The PDK used here is ASAP7 with modified .lib files: the timing, capacitance and power values were changed, while the .lef, .gds and wire RC files are unchanged. All results below are for the modified .lib, and differ from what the original PDK gives.

==> src/rtl/skinscore_packer.sv <==
// Packs 8-bit skin scores four per 32-bit word into a fall-through FIFO; a word is visible the cycle after its committing score.
// Scores cannot be stalled: a registered upstream_ready throttles the source, and a word that still meets a full FIFO is dropped and flagged.

module skinscore_fifo #(
   parameter int W     = 37,
   parameter int DEPTH = 16
) (
   input  logic                       clk,
   input  logic                       rst_n,
   input  logic                       push_vld_i,
   input  logic [W-1:0]               push_dat_i,
   output logic                       drop_o,
   output logic                       pop_vld_o,
   input  logic                       pop_rdy_i,
   output logic [W-1:0]               pop_dat_o,
   output logic [$clog2(DEPTH):0]     level_o,
   output logic [$clog2(DEPTH):0]     level_nxt_o
);
   localparam int AW = $clog2(DEPTH);

   logic [W-1:0]  mem_q [DEPTH];
   logic [AW-1:0] rd_ptr_q, rd_ptr_d;
   logic [AW-1:0] wr_ptr_q, wr_ptr_d;
   logic [AW:0]   level_q, level_d;
   logic          pop, full, push_ok;

   // A pop frees the slot at the same edge, so a full FIFO can still take a word.
   always_comb begin
      pop      = (level_q != '0) && pop_rdy_i;
      full     = (level_q == (AW+1)'(DEPTH));
      push_ok  = push_vld_i && (!full || pop);
      drop_o   = push_vld_i && full && !pop;
      rd_ptr_d = rd_ptr_q;
      wr_ptr_d = wr_ptr_q;
      level_d  = level_q;
      if (pop)
         rd_ptr_d = rd_ptr_q + AW'(1);
      if (push_ok)
         wr_ptr_d = wr_ptr_q + AW'(1);
      if (push_ok && !pop)
         level_d = level_q + (AW+1)'(1);
      else if (!push_ok && pop)
         level_d = level_q - (AW+1)'(1);
   end

   always_ff @(posedge clk or negedge rst_n) begin
      if (!rst_n) begin
         rd_ptr_q <= '0;
         wr_ptr_q <= '0;
         level_q  <= '0;
      end else begin
         rd_ptr_q <= rd_ptr_d;
         wr_ptr_q <= wr_ptr_d;
         level_q  <= level_d;
      end
   end

   always_ff @(posedge clk) begin
      if (push_ok)
         mem_q[wr_ptr_q] <= push_dat_i;
   end

   assign pop_vld_o   = (level_q != '0);
   assign pop_dat_o   = pop_vld_o ? mem_q[rd_ptr_q] : '0;
   assign level_o     = level_q;
   assign level_nxt_o = level_d;
endmodule

module skinscore_packer #(
   parameter int FIFO_DEPTH = 16,
   parameter int SKID       = 5
) (
   input  logic                          clk,
   input  logic                          rst,
   input  logic [7:0]                    score_in,
   input  logic                          score_in_valid,
   input  logic                          score_in_last,
   output logic                          upstream_ready,
   output logic [31:0]                   word_out,
   output logic [3:0]                    word_out_keep,
   output logic                          word_out_last,
   output logic                          word_out_valid,
   input  logic                          word_out_ready,
   output logic [$clog2(FIFO_DEPTH):0]   fifo_level,
   output logic                          overflow
);
   typedef enum logic [1:0] {LANE0, LANE1, LANE2, LANE3} lane_e;

   typedef struct packed {
      logic        last;
      logic [3:0]  keep;
      logic [31:0] data;
   } word_t;

   lane_e       lane_q, lane_d;
   logic [31:0] asm_q, asm_d;
   logic        overflow_q, overflow_d;
   logic        uready_q, uready_d;
   logic        commit, drop, head_vld;
   word_t       commit_word, head_word;
   logic [3:0]  keep_now;
   logic [$clog2(FIFO_DEPTH):0] level, level_nxt;

   always_comb begin
      lane_d           = lane_q;
      asm_d            = asm_q;
      commit           = 1'b0;
      keep_now         = 4'b0001;
      commit_word.data = asm_q | (32'(score_in) << {lane_q, 3'b000});
      commit_word.last = score_in_last;
      case (lane_q)
         LANE0:   keep_now = 4'b0001;
         LANE1:   keep_now = 4'b0011;
         LANE2:   keep_now = 4'b0111;
         default: keep_now = 4'b1111;
      endcase
      commit_word.keep = keep_now;
      if (score_in_valid) begin
         if (lane_q == LANE3 || score_in_last) begin
            commit = 1'b1;
            lane_d = LANE0;
            asm_d  = '0;
         end else begin
            asm_d = commit_word.data;
            case (lane_q)
               LANE0:   lane_d = LANE1;
               LANE1:   lane_d = LANE2;
               default: lane_d = LANE3;
            endcase
         end
      end
   end

   skinscore_fifo #(
      .W     ($bits(word_t)),
      .DEPTH (FIFO_DEPTH)
   ) u_fifo (
      .clk         (clk),
      .rst_n       (rst),
      .push_vld_i  (commit),
      .push_dat_i  (commit_word),
      .drop_o      (drop),
      .pop_vld_o   (head_vld),
      .pop_rdy_i   (word_out_ready),
      .pop_dat_o   (head_word),
      .level_o     (level),
      .level_nxt_o (level_nxt)
   );

   // Throttle leaves room for the scores still travelling through the datapath.
   always_comb begin
      overflow_d = overflow_q | drop;
      uready_d   = ((FIFO_DEPTH - int'(level_nxt)) > SKID);
   end

   always_ff @(posedge clk or negedge rst) begin
      if (!rst) begin
         lane_q     <= LANE0;
         asm_q      <= '0;
         overflow_q <= 1'b0;
         uready_q   <= 1'b1;
      end else begin
         lane_q     <= lane_d;
         asm_q      <= asm_d;
         overflow_q <= overflow_d;
         uready_q   <= uready_d;
      end
   end

   assign upstream_ready = uready_q;
   assign overflow       = overflow_q;
   assign fifo_level     = level;
   assign word_out_valid = head_vld;
   assign word_out       = head_word.data;
   assign word_out_keep  = head_word.keep;
   assign word_out_last  = head_word.last;
endmodule
==> config.mk <==
export PLATFORM = asap7
export DESIGN_NAME = skinscore_packer
export DESIGN_NICKNAME = d
export VERILOG_FILES = /design/src/rtl/skinscore_packer.sv
export SDC_FILE = /design/constraint.sdc
export NUM_CORES = 1
export LEC_CHECK = 0
export ABC_AREA = 1
export BUFFER_PORTS_ARGS = -buffer_cell BUFx2_ASAP7_75t_R
export CAP_MARGIN = 20
export CORE_UTILIZATION = 30
export CORNER = WC
export CTS_CLUSTER_SIZE = 28
export DETAILED_ROUTE_END_ITERATION = 7
export SYNTH_ARGS = -nofsm -noshare
export SYNTH_HDL_FRONTEND = slang
export SYNTH_SLANG_ARGS = --single-unit
export WC_NLDM_LIB_FILES = /design/modified/asap7sc7p5t_AO_RVT_SS_nldm_211120.lib /design/modified/asap7sc7p5t_INVBUF_RVT_SS_nldm_220122.lib /design/modified/asap7sc7p5t_OA_RVT_SS_nldm_211120.lib /design/modified/asap7sc7p5t_SIMPLE_RVT_SS_nldm_211120.lib /design/modified/asap7sc7p5t_SEQ_RVT_SS_nldm_220123.lib
==> constraint.sdc <==
# times in ps, capacitances in fF
create_clock -name clk -period 835 [get_ports clk]
set_input_delay 125.25 -clock clk [delete_from_list [all_inputs] [get_ports clk]]
set_output_delay 125.25 -clock clk [all_outputs]
set_load 2 [all_outputs]
==> asap7_excerpts/config.mk <==
# Some lines of asap7/config.mk
# A value set with ?= is a default, which the design's own settings replace.
export DONT_USE_CELLS          = *x1p*_ASAP7* *xp*_ASAP7*
export DONT_USE_CELLS          += SDF* ICG*
export MIN_ROUTING_LAYER       ?= M2
export MIN_CLK_ROUTING_LAYER   ?= M4
export MAX_ROUTING_LAYER       ?= M7
==> asap7_excerpts/tech.lef <==
# Some lines of asap7/lef/asap7_tech_1x_201209.lef
LAYER M2
  TYPE ROUTING ;
  DIRECTION HORIZONTAL ;
  WIDTH 0.018 ;
  PITCH 0.045 0.036 ;
END M2
LAYER M3
  TYPE ROUTING ;
  DIRECTION VERTICAL ;
  PITCH 0.036 ;
  WIDTH 0.018 ;
END M3
LAYER M4
  TYPE ROUTING ;
  DIRECTION HORIZONTAL ;
  PITCH 0.048 ;
  WIDTH 0.024 ;
END M4
LAYER M5
  TYPE ROUTING ;
  DIRECTION VERTICAL ;
  PITCH 0.048 ;
  WIDTH 0.024 ;
END M5
LAYER M6
  TYPE ROUTING ;
  DIRECTION HORIZONTAL ;
  PITCH 0.064 ;
  WIDTH 0.032 ;
END M6
LAYER M7
  TYPE ROUTING ;
  DIRECTION VERTICAL ;
  PITCH 0.064 ;
  WIDTH 0.032 ;
  TYPE ROUTING ;
  DIRECTION VERTICAL ;
END M7
# Some lines of asap7/lef/asap7sc7p5t_28_R_1x_220121a.lef
SITE asap7sc7p5t
  CLASS CORE ;
  SIZE 0.054 BY 0.270 ;
END asap7sc7p5t
==> asap7_excerpts/setRC.tcl <==
# Some lines of asap7/setRC.tcl
# kohm/um and fF/um, for estimates until the routed wires are extracted.
set_layer_rc -layer M2 -resistance 4.62311E-02 -capacitance 1.84542E-01
set_layer_rc -layer M3 -resistance 3.63251E-02 -capacitance 1.53955E-01
set_layer_rc -layer M4 -resistance 2.03083E-02 -capacitance 1.89434E-01
set_layer_rc -layer M5 -resistance 1.93005E-02 -capacitance 1.71593E-01
set_layer_rc -layer M6 -resistance 1.18619E-02 -capacitance 1.76146E-01
set_layer_rc -layer M7 -resistance 1.25311E-02 -capacitance 1.47030E-01
set_wire_rc -signal -resistance 3.23151E-02 -capacitance 1.73323E-01
set_wire_rc -clock -resistance 5.13971E-02 -capacitance 1.44549E-01
==> asap7_excerpts/modified/cells.lib <==
/* modified .lib (not the original values) */
/* Excerpt of the modified library that the flow read. Cells: for some kinds of gate, the type with
   the most total area after synthesis of the first run. It also covers part of the worst setup path
   after synthesis of the first run. Delay tables are given for some arcs of that path, cut to the
   rows and columns near its slews and loads. Of an arc's conditions, only those that set its delay
   on the path are kept. The other tables are samples, cut to their first index points. Units and
   nominal conditions, the same in each file, are given once. Other cells, attributes and tables are
   omitted. */
/* /design/modified/asap7sc7p5t_AO_RVT_SS_nldm_211120.lib (modified) */
library (asap7sc7p5t_AO_RVT_SS_nldm_211120) {
  delay_model : table_lookup;
  capacitive_load_unit (1,ff);
  leakage_power_unit : "1pW";
  time_unit : "1ps";
  voltage_unit : "1V";
  nom_voltage : 0.63;
  lu_table_template (delay_template_7x7_x1) {
    variable_1 : input_net_transition;
    variable_2 : total_output_net_capacitance;
  }
  power_lut_template (power_template_7x7_x1) {
    variable_1 : input_transition_time;
    variable_2 : total_output_net_capacitance;
  }
  cell (AO21x1_ASAP7_75t_R) {
    area : 0.08748;
    leakage_power () {
      value : 1994.46;
    }
    pin (Y) {
      direction : output;
      function : "(A1 * A2) + (B)";
      max_capacitance : 46.08;
      internal_power () {
        related_pin : "B";
        when : "(!A1 * !A2)";
        rise_power (power_template_7x7_x1) {
          index_1 ("5, 10, 20");
          index_2 ("0.72, 1.44, 2.88");
          values ( \
            "0.0602742, 0.0622515, 0.0637626", \
            "0.0585283, 0.060582, 0.0622359", \
            "0.0553182, 0.0571353, 0.059193" \
          );
        }
      }
    }
    pin (A1) {
      direction : input;
      capacitance : 0.545376;
      rise_capacitance : 0.545376;
      fall_capacitance : 0.537484;
    }
    pin (A2) {
      direction : input;
      capacitance : 0.559947;
      rise_capacitance : 0.559695;
      fall_capacitance : 0.559947;
    }
    pin (B) {
      direction : input;
      capacitance : 0.560889;
      rise_capacitance : 0.556861;
      fall_capacitance : 0.560889;
    }
  }
  cell (AOI21x1_ASAP7_75t_R) {
    area : 0.11664;
    pin (Y) {
      direction : output;
      function : "(!A1 * !B) + (!A2 * !B)";
      max_capacitance : 23.04;
      timing () {
        related_pin : "A2";
        timing_sense : negative_unate;
        timing_type : combinational;
        cell_fall (delay_template_7x7_x1) {
          index_1 ("10, 20, 40");
          index_2 ("0.72, 1.44, 2.88");
          values ( \
            "14.3409, 18.1355, 25.6393", \
            "17.3544, 21.2786, 28.8057", \
            "21.9946, 26.5984, 34.9904" \
          );
        }
      }
    }
    pin (A1) {
      direction : input;
      capacitance : 1.09122;
      rise_capacitance : 1.08206;
      fall_capacitance : 1.09122;
    }
    pin (A2) {
      direction : input;
      capacitance : 0.938473;
      rise_capacitance : 0.938473;
      fall_capacitance : 0.936089;
    }
    pin (B) {
      direction : input;
      capacitance : 1.13033;
      rise_capacitance : 1.13033;
      fall_capacitance : 1.12809;
    }
  }
}
/* /design/modified/asap7sc7p5t_INVBUF_RVT_SS_nldm_220122.lib (modified) */
library (asap7sc7p5t_INVBUF_RVT_SS_nldm_211120) {
  lu_table_template (delay_template_7x7_x1) {
    variable_1 : input_net_transition;
    variable_2 : total_output_net_capacitance;
  }
  cell (BUFx2_ASAP7_75t_R) {
    area : 0.0729;
    leakage_power () {
      value : 4130.12;
    }
    pin (Y) {
      direction : output;
      function : "A";
      max_capacitance : 92.16;
      timing () {
        related_pin : "A";
        timing_sense : positive_unate;
        timing_type : combinational;
        cell_rise (delay_template_7x7_x1) {
          index_1 ("80, 160, 320");
          index_2 ("5.76, 11.52");
          values ( \
            "100.67, 131.024", \
            "124.07, 154.608", \
            "156.882, 187.016" \
          );
        }
      }
    }
    pin (A) {
      direction : input;
      capacitance : 0.501435;
      rise_capacitance : 0.501435;
      fall_capacitance : 0.501311;
    }
  }
  cell (INVx1_ASAP7_75t_R) {
    area : 0.04374;
    leakage_power () {
      value : 1711.32;
    }
    pin (Y) {
      direction : output;
      function : "!A";
      max_capacitance : 46.08;
    }
    pin (A) {
      direction : input;
      capacitance : 0.735033;
      rise_capacitance : 0.735033;
      fall_capacitance : 0.734202;
    }
  }
  cell (INVx2_ASAP7_75t_R) {
    area : 0.05832;
    pin (Y) {
      direction : output;
      function : "!A";
      max_capacitance : 92.16;
      timing () {
        related_pin : "A";
        timing_sense : negative_unate;
        timing_type : combinational;
        cell_fall (delay_template_7x7_x1) {
          index_1 ("40, 80, 160");
          index_2 ("2.88, 5.76");
          values ( \
            "27.1708, 37.497", \
            "37.1648, 51.5347", \
            "50.3227, 70.5256" \
          );
        }
      }
    }
    pin (A) {
      direction : input;
      capacitance : 1.40889;
      rise_capacitance : 1.40889;
      fall_capacitance : 1.40672;
    }
  }
}
/* /design/modified/asap7sc7p5t_OA_RVT_SS_nldm_211120.lib (modified) */
library (asap7sc7p5t_OA_RVT_SS_nldm_211120) {
  lu_table_template (delay_template_7x7_x1) {
    variable_1 : input_net_transition;
    variable_2 : total_output_net_capacitance;
  }
  cell (OA21x2_ASAP7_75t_R) {
    area : 0.10206;
    leakage_power () {
      value : 4766.75;
    }
    pin (Y) {
      direction : output;
      function : "(A1 * B) + (A2 * B)";
      max_capacitance : 92.16;
      timing () {
        related_pin : "B";
        timing_sense : positive_unate;
        timing_type : combinational;
        when : "(A1 * !A2)";
        cell_rise (delay_template_7x7_x1) {
          index_1 ("10, 20, 40");
          index_2 ("1.44, 2.88, 5.76");
          values ( \
            "50.0852, 58.9327, 74.4328", \
            "53.9141, 62.7787, 78.2834", \
            "61.4869, 70.3462, 85.8483" \
          );
        }
      }
    }
    pin (A1) {
      direction : input;
      capacitance : 0.759247;
      rise_capacitance : 0.75233;
      fall_capacitance : 0.759247;
    }
    pin (A2) {
      direction : input;
      capacitance : 0.803528;
      rise_capacitance : 0.803528;
      fall_capacitance : 0.802375;
    }
    pin (B) {
      direction : input;
      capacitance : 0.78678;
      rise_capacitance : 0.78678;
      fall_capacitance : 0.77781;
    }
  }
}
/* /design/modified/asap7sc7p5t_SIMPLE_RVT_SS_nldm_211120.lib (modified) */
library (asap7sc7p5t_SIMPLE_RVT_SS_nldm_211120) {
  lu_table_template (delay_template_7x7_x1) {
    variable_1 : input_net_transition;
    variable_2 : total_output_net_capacitance;
  }
  power_lut_template (power_template_7x7_x1) {
    variable_1 : input_transition_time;
    variable_2 : total_output_net_capacitance;
  }
  cell (AND2x2_ASAP7_75t_R) {
    area : 0.08748;
    leakage_power () {
      value : 5781.66;
    }
    pin (Y) {
      direction : output;
      function : "(A * B)";
      max_capacitance : 92.16;
      timing () {
        related_pin : "A";
        timing_sense : positive_unate;
        timing_type : combinational;
        cell_fall (delay_template_7x7_x1) {
          index_1 ("20, 40, 80, 160");
          index_2 ("1.44, 2.88");
          values ( \
            "34.9035, 39.6551", \
            "42.3114, 47.0452", \
            "54.4402, 59.4088", \
            "70.7507, 76.2048" \
          );
        }
      }
    }
    pin (A) {
      direction : input;
      capacitance : 0.434071;
      rise_capacitance : 0.434071;
      fall_capacitance : 0.424039;
    }
    pin (B) {
      direction : input;
      capacitance : 0.475676;
      rise_capacitance : 0.475191;
      fall_capacitance : 0.475676;
    }
  }
  cell (NAND2x1_ASAP7_75t_R) {
    area : 0.08748;
    leakage_power () {
      value : 1336.07;
    }
    pin (Y) {
      direction : output;
      function : "(!A) + (!B)";
      max_capacitance : 46.08;
      timing () {
        related_pin : "A";
        timing_sense : negative_unate;
        timing_type : combinational;
        cell_rise (delay_template_7x7_x1) {
          index_1 ("5, 10, 20");
          index_2 ("0.72, 1.44, 2.88");
          values ( \
            "28.3809, 37.38, 54.9992", \
            "31.4983, 40.5747, 58.267", \
            "38.2057, 47.2271, 64.92" \
          );
        }
      }
    }
    pin (A) {
      direction : input;
      capacitance : 1.3411;
      rise_capacitance : 1.3411;
      fall_capacitance : 1.29401;
    }
    pin (B) {
      direction : input;
      capacitance : 1.34044;
      rise_capacitance : 1.34031;
      fall_capacitance : 1.34044;
    }
  }
  cell (NOR2x1_ASAP7_75t_R) {
    area : 0.08748;
    leakage_power () {
      value : 3205.5;
    }
    pin (Y) {
      direction : output;
      function : "(!A * !B)";
      max_capacitance : 46.08;
      timing () {
        related_pin : "A";
        timing_sense : negative_unate;
        timing_type : combinational;
        cell_rise (delay_template_7x7_x1) {
          index_1 ("5, 10");
          index_2 ("0.72, 1.44, 2.88");
          values ( \
            "22.3115, 29.7517, 44.4696", \
            "24.9229, 32.4182, 47.1966" \
          );
        }
      }
      internal_power () {
        related_pin : "B";
        rise_power (power_template_7x7_x1) {
          index_1 ("5, 10, 20");
          index_2 ("0.72, 1.44");
          values ( \
            "0.189807, 0.192569", \
            "0.184718, 0.188031", \
            "0.180612, 0.183308" \
          );
        }
      }
    }
    pin (A) {
      direction : input;
      capacitance : 1.15645;
      rise_capacitance : 1.1231;
      fall_capacitance : 1.15645;
    }
    pin (B) {
      direction : input;
      capacitance : 1.17545;
      rise_capacitance : 1.17545;
      fall_capacitance : 1.17334;
    }
  }
  cell (OR3x1_ASAP7_75t_R) {
    area : 0.08748;
    leakage_power () {
      value : 3316.8;
    }
    pin (Y) {
      direction : output;
      function : "(A) + (B) + (C)";
      max_capacitance : 46.08;
      timing () {
        related_pin : "A";
        timing_sense : positive_unate;
        timing_type : combinational;
        cell_rise (delay_template_7x7_x1) {
          index_1 ("5, 10, 20");
          index_2 ("0.72, 1.44, 2.88");
          values ( \
            "23.101, 28.9532, 40.1675", \
            "25.1952, 31.0763, 42.3433", \
            "29.3717, 35.2216, 46.3606" \
          );
        }
      }
    }
    pin (A) {
      direction : input;
      capacitance : 0.757867;
      rise_capacitance : 0.757867;
      fall_capacitance : 0.756846;
    }
    pin (B) {
      direction : input;
      capacitance : 0.705046;
      rise_capacitance : 0.695946;
      fall_capacitance : 0.705046;
    }
    pin (C) {
      direction : input;
      capacitance : 0.705765;
      rise_capacitance : 0.693436;
      fall_capacitance : 0.705765;
    }
  }
  cell (TIEHIx1_ASAP7_75t_R) {
    area : 0.04374;
    leakage_power () {
      value : 2.38118;
    }
    pin (H) {
      direction : output;
      function : "1";
    }
  }
  cell (XOR2x2_ASAP7_75t_R) {
    area : 0.16038;
    leakage_power () {
      value : 5891.84;
    }
    pin (Y) {
      direction : output;
      function : "(A * !B) + (!A * B)";
      max_capacitance : 92.16;
      timing () {
        related_pin : "A";
        timing_sense : positive_unate;
        timing_type : combinational;
        when : "!B";
        cell_rise (delay_template_7x7_x1) {
          index_1 ("5, 10");
          index_2 ("1.44, 2.88");
          values ( \
            "39.8478, 47.2131", \
            "41.6049, 48.9544" \
          );
        }
      }
    }
    pin (A) {
      direction : input;
      capacitance : 1.27088;
      rise_capacitance : 1.17526;
      fall_capacitance : 1.27088;
    }
    pin (B) {
      direction : input;
      capacitance : 1.35173;
      rise_capacitance : 1.35173;
      fall_capacitance : 1.33973;
    }
  }
}
/* /design/modified/asap7sc7p5t_SEQ_RVT_SS_nldm_220123.lib (modified) */
library (asap7sc7p5t_SEQ_RVT_SS_nldm_220123) {
  lu_table_template (delay_template_7x7) {
    variable_1 : input_net_transition;
    variable_2 : total_output_net_capacitance;
  }
  power_lut_template (passive_power_template_7x1) {
    variable_1 : input_transition_time;
  }
  cell (DFFASRHQNx1_ASAP7_75t_R) {
    area : 0.37908;
    pin (QN) {
      direction : output;
      function : "IQN";
      max_capacitance : 46.08;
      timing () {
        related_pin : "CLK";
        timing_sense : non_unate;
        timing_type : rising_edge;
        cell_rise (delay_template_7x7) {
          index_1 ("5, 10");
          index_2 ("1.44, 2.88, 5.76");
          values ( \
            "152.046, 176.584, 217.197", \
            "155.425, 179.957, 220.568" \
          );
        }
      }
    }
    pin (CLK) {
      direction : input;
      capacitance : 0.603235;
      rise_capacitance : 0.603235;
      fall_capacitance : 0.60242;
    }
    pin (D) {
      direction : input;
      capacitance : 0.733657;
      rise_capacitance : 0.733657;
      fall_capacitance : 0.725153;
    }
    pin (RESETN) {
      direction : input;
      capacitance : 0.978595;
      rise_capacitance : 0.978595;
      fall_capacitance : 0.974482;
    }
    pin (SETN) {
      direction : input;
      capacitance : 1.42671;
      rise_capacitance : 1.42671;
      fall_capacitance : 1.426;
    }
    ff (IQN,IQNN) {
      clear : "!SETN";
      clocked_on : "CLK";
      next_state : "!D";
      preset : "!RESETN";
    }
  }
  cell (DFFHQNx1_ASAP7_75t_R) {
    area : 0.2916;
    leakage_power () {
      value : 4313.09;
    }
    pin (QN) {
      direction : output;
      function : "IQN";
      max_capacitance : 46.08;
    }
    pin (CLK) {
      direction : input;
      capacitance : 0.620827;
      rise_capacitance : 0.620728;
      fall_capacitance : 0.620827;
      internal_power () {
        when : "(!D * !QN)";
        fall_power (passive_power_template_7x1) {
          index_1 ("5, 10, 20");
          values ( \
            "0.47838, 0.476151, 0.471808" \
          );
        }
      }
    }
    pin (D) {
      direction : input;
      capacitance : 0.729369;
      rise_capacitance : 0.729369;
      fall_capacitance : 0.720933;
    }
    ff (IQN,IQNN) {
      clocked_on : "CLK";
      next_state : "!D";
    }
  }
}
The following results are with the modified .lib, not the original.
**After elaboration in Yosys (flattened, before gate mapping)**

Memories as Yosys holds them, arrays and structs flattened.
Index checks and enable logic that the tools add are counted.

- Register bits after elaboration: 49
- Bits in latches: 0
- Memory bits (writable): 592
- Bits in read-only memories: 0
- Bits of input ports: 13
- Output and inout bits: 45
- Logic and storage cells: 45
- Memories kept: 1

- Add/subtract/negate cells: 5
- Multipliers: 0
- Divide/modulo/power cells: 0
- Order comparisons: 1
- Equality and inequality tests: 4
- Shifts and indexed selects: 1
- Multiplexer cells: 11
- Bitwise operators: 2
- Reduce and logical (&&, ||, !) cells: 13

Memories:

| memory | words | bits a word | rd ports | clocked after memory_dff | write ports | RTL line | RTL |
|---|---|---|---|---|---|---|---|
| u_fifo.mem_q | 16 | 37 | 1 | 0 | 1 | 21 | `logic [W-1:0] mem_q [DEPTH];` |

Operator list:

| cell | count |
|---|---|
| $mux W37 | 1 |
| $mux W32 | 1 |
| $or A32 B32 Y32 | 1 |
| $shl A8 B5 Y32 | 1 |
| $pmux W4 S3 | 1 |
| $mux W5 | 2 |
| $add A4 B1 Y4 const B | 2 |
| $gt A6 B4 Y1 const B | 1 |
| $logic_and A1 B1 Y1 | 6 |
| $sub A5 B5 Y6 const A | 1 |
| $add A5 B1 Y5 const B | 1 |
| $eq A5 B5 Y1 const B | 1 |
| $reduce_bool A5 Y1 | 1 |
| $sub A5 B1 Y5 const B | 1 |
| $eq A2 B2 Y1 const B | 2 |
| $mux W1 | 4 |
| $pmux W2 S2 | 1 |
| $logic_not A1 Y1 | 3 |
| $eq A2 B1 Y1 const B | 1 |
| $logic_not A2 Y1 | 1 |
| $logic_or A1 B1 Y1 | 2 |
| $mux W2 | 1 |
| $or A1 B1 Y1 | 1 |

**Logic depth before layout (Yosys ltp)**

Gate-level depths: netlist of the first run.

- Depth in word-level cells: 11
- Gate-level depth with buffers: 12

**Modules after synthesis**

From an unflattened synthesis of the first run, not the netlist that was laid out.

- Cells, all modules: 4,058
- Area total of the unflattened synthesis: 483.692 µm²

Modules (own cells, without submodules):

| module | instances | cells an instance | area an instance (µm²) | sequential area each (µm²) |
|---|---|---|---|---|
| skinscore_fifo | 1 | 3,803 | 452.607 | 177.555 |
| skinscore_packer | 1 | 255 | 31.085 | 13.647 |

**Worst setup path after synthesis of the first run**

OpenSTA, ideal clock, no wires.

- Path type: flip-flop to output port
- From: register u_fifo.rd_ptr_q[1]
- To: output word_out[28]
- Arrival time: 684.5 ps
- Data required time: 709.8 ps
- Slack: 25.3 ps
- Cell stages (with the launch flop): 10
- Path buffers: 1
- Cells stage by stage: DFFASRHQNx1 > INVx2 > AND2x2 > INVx1 > BUFx2 > OA21x2 > OA21x2 > AOI221x1 > INVx1 > AOI21x1

- Longest elaborated chain between the ends: 2

RTL lines:

| item | RTL line | RTL |
|---|---|---|
| from (decl) | 22 | `logic [AW-1:0] rd_ptr_q, rd_ptr_d;` |
| from (signal assigned) | 52 | `rd_ptr_q <= rd_ptr_d;` |
| $mem_v2 Z16 W37 | - |  |
| $mux W37 | 64 | `assign pop_dat_o = pop_vld_o ? mem_q[rd_ptr_q] : '0;` |
| to (decl) | 79 | `output logic [31:0] word_out,` |

Every way passes these cells.

**Final worst setup path of the first run**

- From: register u_fifo.rd_ptr_q[0]
- To: output word_out[12]

The elaborated chain is that of the path after synthesis.

**Cells and area after synthesis of the first run, for the excerpt's cell types**

Instances and area:

| library cell | count | area (µm²) |
|---|---|---|
| DFFHQNx1 | 576 | 167.962 |
| AO21x1 | 724 | 63.336 |
| NOR2x1 | 458 | 40.066 |
| AOI21x1 | 180 | 20.995 |
| OA21x2 | 191 | 19.493 |
| DFFASRHQNx1 | 49 | 18.575 |
| INVx1 | 408 | 17.846 |
| BUFx2 | 179 | 13.049 |
| AND2x2 | 98 | 8.573 |
| XOR2x2 | 8 | 1.283 |
| OR3x1 | 11 | 0.962 |
| INVx2 | 3 | 0.175 |
| NAND2x1 | 1 | 0.087 |
| TIEHIx1 | 1 | 0.044 |
| other types (19) | 383 | 55.739 |
| all cells | 3,270 | 428.185 |

**Slew, load and delay along the worst setup path after synthesis of the first run**

OpenSTA, ideal clock, no wires.

- Path type: flip-flop to output port
- Launch clock arrival: 0.0 ps

Arc by arc:

| library cell | arc | edge in and out | input slew (ps) | fanout | load capacitance (fF) | arc delay (ps) |
|---|---|---|---|---|---|---|
| DFFASRHQNx1 | CLK->QN | rise->rise | 0.0 | 5 | 3.99 | 188.8 |
| INVx2 | A->Y | rise->fall | 140.2 | 9 | 4.41 | 57.0 |
| AND2x2 | A->Y | fall->fall | 62.9 | 2 | 1.24 | 48.6 |
| INVx1 | A->Y | fall->rise | 16.1 | 9 | 5.26 | 51.3 |
| BUFx2 | A->Y | rise->rise | 92.8 | 10 | 7.88 | 115.6 |
| OA21x2 | A1->Y | rise->rise | 101.2 | 1 | 0.79 | 81.5 |
| OA21x2 | B->Y | rise->rise | 27.2 | 1 | 0.83 | 52.8 |
| AOI221x1 | B2->Y | rise->fall | 26.3 | 1 | 0.73 | 28.1 |
| INVx1 | A->Y | fall->rise | 63.6 | 1 | 0.94 | 31.6 |
| AOI21x1 | A2->Y | rise->fall | 37.7 | 1 | 2.00 | 29.2 |

- Arrival time: 684.5 ps
- Data required time: 709.8 ps
- Slack: 25.3 ps

The following results are with the modified .lib, not the original.
==> metrics.md, run 1 <==
| Metric | Value |
|---|---|
| Hold Path Stages | `5` |
| Fmax | `between 800 and 900 MHz` |
| Max_cap viols | `0` |
| Drt pass-1 iters | `6` |
| RSZ-0062 raised after global routing | `true` |
| M2 usage | `0.206` |
| Skew final | `26.9 ps` |
| Worst Hold Class | `in2reg` |
| Power Density | `8210 mW/mm²` |
| Routed WL per cell | `3.01 µm` |
| Critical Path AT | `1022 ps` |
| Post-route cell area | `approximately 470 µm²` |
| Fraction of layout cells with a size suffix above 1 | `0.220` |
| Final period demand of the worst path | `between 1000 and 1500 ps` |
| Peak supply drop | `3.35 mV` |
| Via Count | `29300` |
| Static Leak | `between 9000 and 10000 nW` |
| Most frequent cells in the layout | `AO21x1, DFFHQNx1, NOR2x1` |
| Fillers | `6268` |
| First-pass GRT wire length | `~16 mm` |
| DR vias/cell | `7.81` |
| Fin. max-slew vios | `0` |
| DP Area | `437 µm²` |
| R2r setup slk | `15 ps` |
| Unique masters post-synth | `33` |
| Tot GR Track Use | `0.0816` |
| Setup crit start kind | `flip-flop` |
| Crit-path max cell delay | `197 ps` |
| Worst R2R End | `u_fifo.mem_q[13][6]` |
| ANT nets after route | `0` |
| Dpl ws | `-62.5 ps` |
| Final setup margin | `-312 ps` |
| Chip height | `39.8 µm` |
| Synth warn | `1` |
| Critical Path End Type | `output port` |
| Mapped Area | `approximately 430 µm²` |
| # IOs | `58` |
| Root Driver | `BUFx8` |
| Vias in the first global route | `25200` |
| M4 Track Usage GR | `0.0161` |
| Core Region | `0.00142 mm²` |
| Num rows | `139` |
| R2r worst-path depth | `10` |
| DIE AREA | `0.00158 mm²` |
| Slew HR | `0.110` |
| Hold EP | `u_fifo.mem_q[6][36]` |
| Syn Area/Cell | `0.131 µm²` |
| Seq/Total Area, Yosys | `0.436` |
| Multi-input gate area | `between 150 and 200 µm²` |
| Most common cell after layout, fill and taps aside | `AO21x1` |
| Worst-path clk slew | `around 45 ps` |
| Aggregate routed wire length | `11.3 mm` |
| 1st-iter DRT viols | `590` |
| Layout area overhead | `9.64%` |
| Final setup fails | `38` |
| Status | `finished with violations` |
| TritonCTS clock tree | `built` |
| Clk buf depth | `3` |
| # H-tree levels | `2` |
| Final Hold Fails | `0` |
| # DRC | `0` |
| Largest net degree at the start of global routing | `46` |
| Worst path required time | `710 ps` |
| Register area | `187 µm²` |
| Initial core utilization | `0.302` |
| Post-DP HPWL | `6.99 mm` |
| Mapped Cells | `3270` |
| CTS buffer count | `42` |
| Antenna cells | `0` |
| Clock Latency Late Sink | `between 200 and 300 ps` |
| Placed Cells | `3634` |
| M3 Usage GRT | `0.165` |
| Sink Count | `625` |
| Final Cycle Share | `1.37` |
| Critical path peak fanout | `10` |
| Least-Margin Pin Slew | `about 280 ps` |
| IO buf count | `57` |
| Most Crowded Layer GR | `M2` |
| Die X | `39.8 µm` |
| Fin cells | `approximately 3800` |
| Hold Startpoint | `score_in_last` |
| #FFs+latches synth | `between 600 and 700` |
| NumNets Final | `between 3000 and 4000` |
| Crit-path cells | `BUFx3 -> INVx3 -> BUFx4f -> BUFx12f -> AOI21x1 -> AOI221x1 -> AOI221x1 -> INVx1 -> AOI21x1 -> BUFx2` |
| Grt total ovfl | `0` |
| Crit path kind | `reg2out` |
| Failing checks | `setup timing` |
| CP max stage cell | `DFFASRHQNx1` |
| Setup_tns | `-10636 ps` |
| Launch point of the worst reg-to-reg path | `u_fifo.level_o[1]` |
| Routability Congestion | `roughly 0.56` |
==> worst max path at each step <==
stage | start | endpoint | slack (ps)
detailed placement | u_fifo.rd_ptr_q[1] | word_out[27] | -62
global placement | u_fifo.rd_ptr_q[1] | word_out[12] | -65
global route | u_fifo.rd_ptr_q[0] | word_out[4] | -356
floorplan | u_fifo.rd_ptr_q[1] | word_out[28] | 25
CTS | u_fifo.rd_ptr_q[0] | word_out[31] | -312
finish | u_fifo.rd_ptr_q[0] | word_out[12] | -312
==> layout make-up <==
class	count	share of cell area
tie	49	0.00457
timing repair buffer	292	0.0798
multi-input combinational	1951	0.420
timing repair inverter	1	0.000683
inverter	414	0.0399
tap	348	0.0216
clock inverter	11	0.00292
clock buffer	62	0.0337
sequential	625	0.397
==> logic make-up after synthesis <==
kind of cell,synth area share
xor gates and xnor gates,0.00300
AOI/OAI and AO/OA,0.320
and+or+nand+nor,0.135
DFF,0.436
buffers and inverters,0.107
other,0.000102
==> metrics by stage <==
step | power, mW | util | hold slack [ps]
after floorplan | 2.89 | - | 47.3
after global placement | 3.20 | 0.308 | 143
after detailed placement | 3.21 | 0.308 | 144
after CTS | 3.84 | 0.327 | 1.92
after global routing | 3.99 | 0.331 | 0.598
final | 3.86 | 0.331 | 14.1
==> Yosys cell counts (all sizes together) <==
cell / n / area, µm²
AO31: 1 / 0.233
TIEHI: 1 / 0.0437
AOI211: 49 / 8.57
AO21: 745 / 65.5
AOI221: 89 / 18.2
DFFASRHQN: 49 / 18.6
OA211: 32 / 3.73
OR3: 11 / 0.962
INV: 414 / 18.3
AND3: 81 / 7.46
DFFHQN: 576 / 168
OAI21: 3 / 0.350
NAND2: 1 / 0.0875
NOR2: 458 / 40.1
XOR2: 8 / 1.28
AOI21: 180 / 21.0
BUF: 279 / 27.4
AND2: 100 / 8.89
OA21: 191 / 19.5
OR2: 2 / 0.175
==> where the power goes <==
| group | total (mW) | internal, mW | switching (mW) |
|---|---|---|---|
| Sequential | 1.54 | 1.31 | 0.232 |
| Combinational | 1.74 | 0.733 | 1.00 |
| Clock | 0.574 | 0.259 | 0.314 |
| Total | 3.86 | 2.30 | 1.55 |
==> flip-flops by register name, indices dropped and copies added (netlist names) <==
name / cells
asm_q: 32
lane_q: 2
overflow: 1
u_fifo.level_o: 5
u_fifo.mem_q: 576
u_fifo.rd_ptr_q: 4
u_fifo.wr_ptr_q: 4
upstream_ready: 1
==> critical path, delay by kind of cell, from the launching register on <==
family                 cells  cell delay [ps]
buffers and inverters      6              414
AOI/OAI and AO/OA          4              143
DFF                        1              197
==> per-layer routing <==
metal / routed length (µm) / share of wire / vias to the layer above
M1: - / - / 10900
M2: 4730 / 0.42 / 16600
M3: 5400 / 0.48 / 1577
M4: 1020 / 0.090 / 130
M5: 152 / 0.013 / 0
M6: 0 / 0 / 0
M7: 0 / 0 / -
==> repair_timing <==
| item | in CTS | in global routing |
|---|---|---|
| endpoints found under the setup margin | 85 | 402 |
| setup buffers | 11 | 3 |
| hold endpoints to repair | 38 | 0 |
| hold buffers | 14 | 0 |
| pin swaps | 5 | 2 |
| gates cloned | 10 | 10 |
Note: power is estimated with default switching activity, not from simulation.
==> run 2: changes to the inputs <==
==> constraint.sdc (replaced) <==
# times in ps, capacitances in fF
create_clock -name clk -period 1440 [get_ports clk]
set_input_delay 216 -clock clk [delete_from_list [all_inputs] [get_ports clk]]
set_output_delay 216 -clock clk [all_outputs]
set_load 2 [all_outputs]
The following results are with the modified .lib, not the original.
==> metrics.md, run 2 (synthesis gave the netlist of run 1 again) <==
| Metric | Value |
|---|---|
| Status | `finished clean` |
| 1st-iter DRT viols | `455 (-23%)` |
| Final setup margin | `49.6 ps (+362 ps)` |
| Drt pass-1 iters | `4 (-2)` |
| Final Hold Fails | `0 (unchanged)` |
| Skew final | `24.4 ps (-2.51 ps)` |
| Placed Cells | `3527 (-2.9%)` |
| Worst-path clk slew | `44 ps (about the same)` |
| Largest register FFs | `576 (unchanged)` |
| Layout area overhead | `3.75%` |
| Initial core utilization | `0.302 (unchanged)` |
| Net Sw Power | `0.873 mW (-44%)` |
| Overall power | `2.16 mW (-44%)` |
| Crit-path cells | `INVx6 -> AND2x2 -> INVx5 -> BUFx4f -> OA21x2 -> OA21x2 -> AOI221x1 -> INVx1 -> AOI21x1 -> BUFx2` |
| Aggregate routed wire length | `10.7 mm (-5.3%)` |
| Max_cap viols | `0 (unchanged)` |
| Setup_tns | `0 ps (+10636 ps)` |
| CP most frequent cell | `OA21x2` |
| Final Cycle Share | `0.966` |
| NumNets Final | `3246 (-4.2%)` |
| Slew HR | `0.103 (-0.00761)` |
| Crit path kind | `reg2out` |
| Via Count | `28400 (-2.9%)` |
| Critical path peak fanout | `23 (+13)` |
| Final setup fails | `0 (-100%)` |
| CTS buffer count | `42 (unchanged)` |
| Comb power frac | `0.430 (-0.021)` |
| # IOs | `58 (unchanged)` |
| Least-Margin Pin Slew | `287 ps (+2.44 ps)` |
| Core Region | `0.00142 mm² (unchanged)` |
| Most common cell after layout, fill and taps aside | `AO21x1` |
| Fraction of layout cells with a size suffix above 1 | `0.183 (-0.0371)` |
| Clk buf depth | `3 (unchanged)` |
| Most frequent cells in the layout | `AO21x1, DFFHQNx1, NOR2x1` |
| Sink Count | `625 (unchanged)` |
| Internal cell power | `1.28 mW (-44%)` |
| Power Density | `4860 mW/mm² (-41%)` |
| Die X | `39.8 µm (unchanged)` |
| Grt total ovfl | `0 (unchanged)` |
| Critical Path AT | `1174 ps (+153 ps)` |
| Routed WL per cell | `2.96 µm (-1.6%)` |
| ANT nets after route | `0 (unchanged)` |
| First-pass GRT wire length | `15.3 mm (-3.3%)` |
| Vias in the first global route | `24300 (-3.7%)` |
| Peak supply drop | `2.12 mV (-37%)` |
| Worst path required time | `1224 ps (+514 ps)` |
| Top reg by flops | `u_fifo.mem_q` |
| DP Area | `426 µm² (-2.5%)` |
| Core Util, Final | `0.314 (-0.0178)` |
| Fmax | `719 MHz` |
| # H-tree levels | `2 (unchanged)` |
| Switching Fraction | `0.404 (+0.00345)` |
| # DRC | `0 (unchanged)` |
| Crit-path max cell delay | `227 ps (+31 ps)` |
| Post-DP HPWL | `6.51 mm (-6.8%)` |
| Setup crit start kind | `flip-flop` |
| IO buf count | `57 (unchanged)` |
| Antenna cells | `0 (unchanged)` |
| Reg power frac | `0.416 (+0.016)` |
| Post-route cell area | `444 µm² (-5.4%)` |
| Static Leak | `8230 nW (-18%)` |
| Final period demand of the worst path | `around 1400 ps` |
| Dpl ws | `256 ps (+319 ps)` |
| DIE AREA | `0.00158 mm² (unchanged)` |
| TritonCTS clock tree | `built` |
| Hold WS | `58.6 ps (+44.4 ps)` |
| Fin cells | `3612 (-3.8%)` |
| Root Driver | `BUFx8` |
| Clock Latency Late Sink | `255 ps (+2 ps)` |
| Fin. max-slew vios | `0 (unchanged)` |
| DR vias/cell | `7.88 (+0.88%)` |
| RSZ-0062 raised after global routing | `true` |
| Tot GR Track Use | `0.0790 (-0.00260)` |
| Critical Path End Type | `output port` |
| Chip height | `39.8 µm (unchanged)` |
| Num rows | `139 (unchanged)` |
| Largest net degree at the start of global routing | `66 (+43%)` |
| Routability Congestion | `0.556 (-0.54%)` |
| Worst Hold Class | `in2async` |
| Clock share of power | `0.155 (+0.006)` |
| CP max stage cell | `DFFASRHQNx1` |
## run 2: changes by cell type in the layout (fill, tap and decap cells not counted), sizes merged
cell     before  now
INV         423  430
BUF         354  207
CKINVDC       3    2
## run 2: what timing repair did
action                                 in CTS  in global routing
setup endpoints to repair                  31                 30
hold buffers                                3                  1
cloned                                      1                  1
setup buffers                               1                  3
endpoints found under the hold margin      19                  1
## run 2: layer usage
layer  routed length (µm)  up-vias  global-route usage
M3                   5040     1520               0.158
M5                    128        2             0.00862
M1                      -    10700                   -
M7                      0        -                   0
M6                     18        0                   0
M2                   4490    16100               0.199
M4                   1020      117              0.0194
## run 2: path summary, 6_finish.rpt
path                                startpoint                  end  cells past startpoint  slack [ps]
setup / recovery            u_fifo.rd_ptr_q[1]          word_out[9]                     10          50
hold / removal                             rst       upstream_ready                      4          59
setup reg to reg            u_fifo.wr_ptr_q[1]  u_fifo.mem_q[7][13]                      7         389
hold reg to reg            u_fifo.mem_q[6][35]  u_fifo.mem_q[6][35]                      1         144
max in group asynchronous                  rst            asm_q[15]                      5        1182
min in group clk                 score_in_last            lane_q[0]                      4          63
## run 2: area by class of cell
type                            count  area (µm²)
Clock inverter                     16        1.85
Inverter                          414        18.6
Timing Repair inverter              2       0.175
Timing Repair Buffer              148        13.5
Clock buffer                       59        15.3
Tap cell                          348        10.1
Tie cell                           49        2.14
Fill cell                        6215         972
Multi-Input combinational cell   1951         196
Sequential cell                   625         187
## run 2: power groups by stage
stage	sequential, mW	clock, mW	combinational [mW]
6_report	0.898	0.334	0.928
5_1_grt	0.907	0.349	0.978
4_1_cts	0.898	0.337	0.926
3_5_place_dp	0.918	0	0.918
3_3_place_gp	0.919	0	0.916
2_1_floorplan	0.905	0	0.773
## run 2: worst max-delay path: cells and delay by family (launching register included)
family                 cells  cell delay [ps]
flip-flops                 1              227
buffers and inverters      5              400
AND/OR/NAND/NOR            1               89
AO/OA/AOI/OAI              4              195
==> run 3: changes to the inputs <==
--- a/config.mk
+++ b/config.mk
@@ -10,8 +10,11 @@
 export CAP_MARGIN = 20
 export CORE_UTILIZATION = 30
 export CORNER = WC
+export CTS_BUF_LIST = BUFx8_ASAP7_75t_R
 export CTS_CLUSTER_SIZE = 28
 export DETAILED_ROUTE_END_ITERATION = 7
+export PLACE_DENSITY_LB_ADDON = 0.25
+export SLEW_MARGIN = 20
 export SYNTH_ARGS = -nofsm -noshare
 export SYNTH_HDL_FRONTEND = slang
 export SYNTH_SLANG_ARGS = --single-unit
The following results are with the modified .lib, not the original.
==> metrics.md, run 3 (synthesis gave the netlist of run 1 again) <==
| Metric | Value |
|---|---|
| Setup_tns | `0 ps (unchanged)` |
| Aggregate routed wire length | `11.3 mm (+6.0%)` |
| Routability Congestion | `0.548 (-1.3%)` |
| Top delay family on crit path | `buffers and inverters` |
| Die X | `39.8 µm (unchanged)` |
| Least-Margin Pin Slew | `255 ps (-31.7 ps)` |
| Crit-path max cell delay | `224 ps (-4 ps)` |
| Power Density | `4780 mW/mm² (-1.6%)` |
| Comb power frac | `0.432 (+0.002)` |
| Worst Path Buf+Inv | `5 (unchanged)` |
| Largest register FFs | `576 (unchanged)` |
| Tot GR Track Use | `0.0850 (+0.00601)` |
| DR vias/cell | `7.67 (-2.6%)` |
| Internal cell power | `1.31 mW (+2.4%)` |
| Antenna cells | `0 (unchanged)` |
| Net Sw Power | `0.884 mW (+1.3%)` |
| Peak supply drop | `1.40 mV (-34%)` |
| Chip height | `39.8 µm (unchanged)` |
| Worst-path clk slew | `39 ps (-5 ps)` |
| CTS buffer count | `99 (+140%)` |
| Initial core utilization | `0.302 (unchanged)` |
| Final setup fails | `0 (unchanged)` |
| Worst Hold Class | `in2async` |
| Top reg by flops | `u_fifo.mem_q` |
| R2r setup slk | `399 ps (+10 ps)` |
| Most common cell after layout, fill and taps aside | `AO21x1` |
| Fmax | `718 MHz (-0.11%)` |
| Switching Fraction | `0.402 (-0.00293)` |
| Skew final | `19.6 ps (-4.82 ps)` |
| Clk buf depth | `3 (unchanged)` |
| Clock Latency Late Sink | `248 ps (-7 ps)` |
| # H-tree levels | `3 (+1)` |
| DIE AREA | `0.00158 mm² (unchanged)` |
| Post-route cell area | `461 µm² (+3.7%)` |
| Max_cap viols | `0 (unchanged)` |
| Core Region | `0.00142 mm² (unchanged)` |
| Fin. max-slew vios | `0 (unchanged)` |
| Fraction of layout cells with a size suffix above 1 | `0.208 (+0.0256)` |
| Hold WS | `60.4 ps (+1.79 ps)` |
| Routed WL per cell | `2.99 µm (+1.0%)` |
| Final Cycle Share | `0.967 (+0.00106)` |
| RSZ-0062 raised after global routing | `true` |
| M4 routed WL | `829 µm (-19%)` |
| Critical path peak fanout | `51 (+120%)` |
| CP max stage cell | `DFFASRHQNx1` |
| # DRC | `0 (unchanged)` |
| Final Hold Fails | `0 (unchanged)` |
| DP Area | `431 µm² (+1.2%)` |
| IO buf count | `57 (unchanged)` |
| First-pass GRT wire length | `16.3 mm (+6.2%)` |
| NumNets Final | `3379 (+4.1%)` |
| Wire length on M3 | `5.26 mm (+4.4%)` |
| Layout area overhead | `7.58%` |
| Root Driver | `BUFx8` |
| Most frequent cells in the layout | `AO21x1, DFFHQNx1, INVx1` |
| Slew HR | `0.202 (+0.0991)` |
| Reg power frac | `0.408 (-0.008)` |
| Crit path kind | `reg2out` |
| Static Leak | `9160 nW (+11%)` |
| Final period demand of the worst path | `1392 ps (+1.53 ps)` |
| Worst path required time | `1224 ps (about the same)` |
| Num rows | `139 (unchanged)` |
| # IOs | `58 (unchanged)` |
| Grt total ovfl | `0 (unchanged)` |
| Setup crit start kind | `flip-flop` |
| Sink Count | `625 (unchanged)` |
| Vias in the first global route | `25500 (+4.9%)` |
| Status | `finished clean` |
| Crit-path cells | `INVx6 -> AND2x2 -> INVx6 -> BUFx6f -> OA21x2 -> OA21x2 -> AOI221x1 -> INVx1 -> AOI21x1 -> BUFx2` |
| Critical Path End Type | `output port` |
| Largest net degree at the start of global routing | `52 (-21%)` |
| Drt pass-1 iters | `4 (unchanged)` |
| M2 Routed Length | `5.01 mm (+12%)` |
| ANT nets after route | `0 (unchanged)` |
| Critical Path AT | `1176 ps (+2 ps)` |
| 1st-iter DRT viols | `581 (+28%)` |
| TritonCTS clock tree | `built` |
| Via Count | `29100 (+2.2%)` |
| Post-DP HPWL | `6.86 mm (+5.4%)` |
| Clock share of power | `0.160 (+0.005)` |
## run 3: area by class of cell
class                   instances  area (µm²)
multi-input cells            1951         196
fillers                      6555         956
clock buffers                 102        17.8
tie cells                      49        2.14
flip-flops and latches        625         187
well taps                     348        10.1
inverters                     414        18.6
clock inverters                77        3.70
repair buffers                226        25.6
## run 3: worst paths after layout
| path | end | depth (start not counted) | start |
|---|---|---|---|
| worst max register to register | u_fifo.mem_q[2][9] | 12 | u_fifo.level_o[4] |
| worst max-delay path | word_out[25] | 10 | u_fifo.rd_ptr_q[1] |
| worst min register to register | u_fifo.mem_q[6][36] | 1 | u_fifo.mem_q[6][36] |
| max in group asynchronous | asm_q[30] | 5 | rst |
| worst min-delay path | upstream_ready | 4 | rst |
| min in group clk | lane_q[0] | 3 | score_in_valid |
## run 3: through the flow
stage | instances | utilization | setup WS [ps] | power (mW)
floorplan | 3318 | - | 540 | 1.68
global placement | 3530 | 0.301 | 176 | 1.84
detailed placement | 3567 | 0.304 | 177 | 1.85
CTS | 3750 | 0.320 | 2.15 | 2.20
global route | 3792 | 0.325 | -18.5 | 2.29
finish | 3792 | 0.325 | 48.1 | 2.20
## run 3: metal layers
| metal | vias up | GRT usage | share of wire |
|---|---|---|---|
| M1 | 11000 | - | - |
| M2 | 16600 | 0.213 | 0.44 |
| M3 | 1277 | 0.166 | 0.46 |
| M4 | 205 | 0.0190 | 0.073 |
| M5 | 0 | 0.0168 | 0.021 |
| M6 | 0 | 0 | 0 |
| M7 | - | 0 | 0 |
## run 3: timing repair
item                                    CTS  global route
hold endpoints to repair                 27             0
setup buffers                             0             1
endpoints found under the setup margin   36            20
pin swaps                                 0             0
hold buffers                              4             0
## run 3: tightest hold or removal path, delay by kind of cell
| family | cells | cell delay, ps |
|---|---|---|
| buffers and inverters | 4 | 172 |
## run 3: power by group through the flow
stage	Clock (mW)	Combinational, mW	Sequential, mW
2_1_floorplan	0	0.773	0.905
3_3_place_gp	0	0.925	0.920
3_5_place_dp	0	0.933	0.918
4_1_cts	0.358	0.938	0.899
5_1_grt	0.375	1.01	0.909
6_report	0.353	0.951	0.899
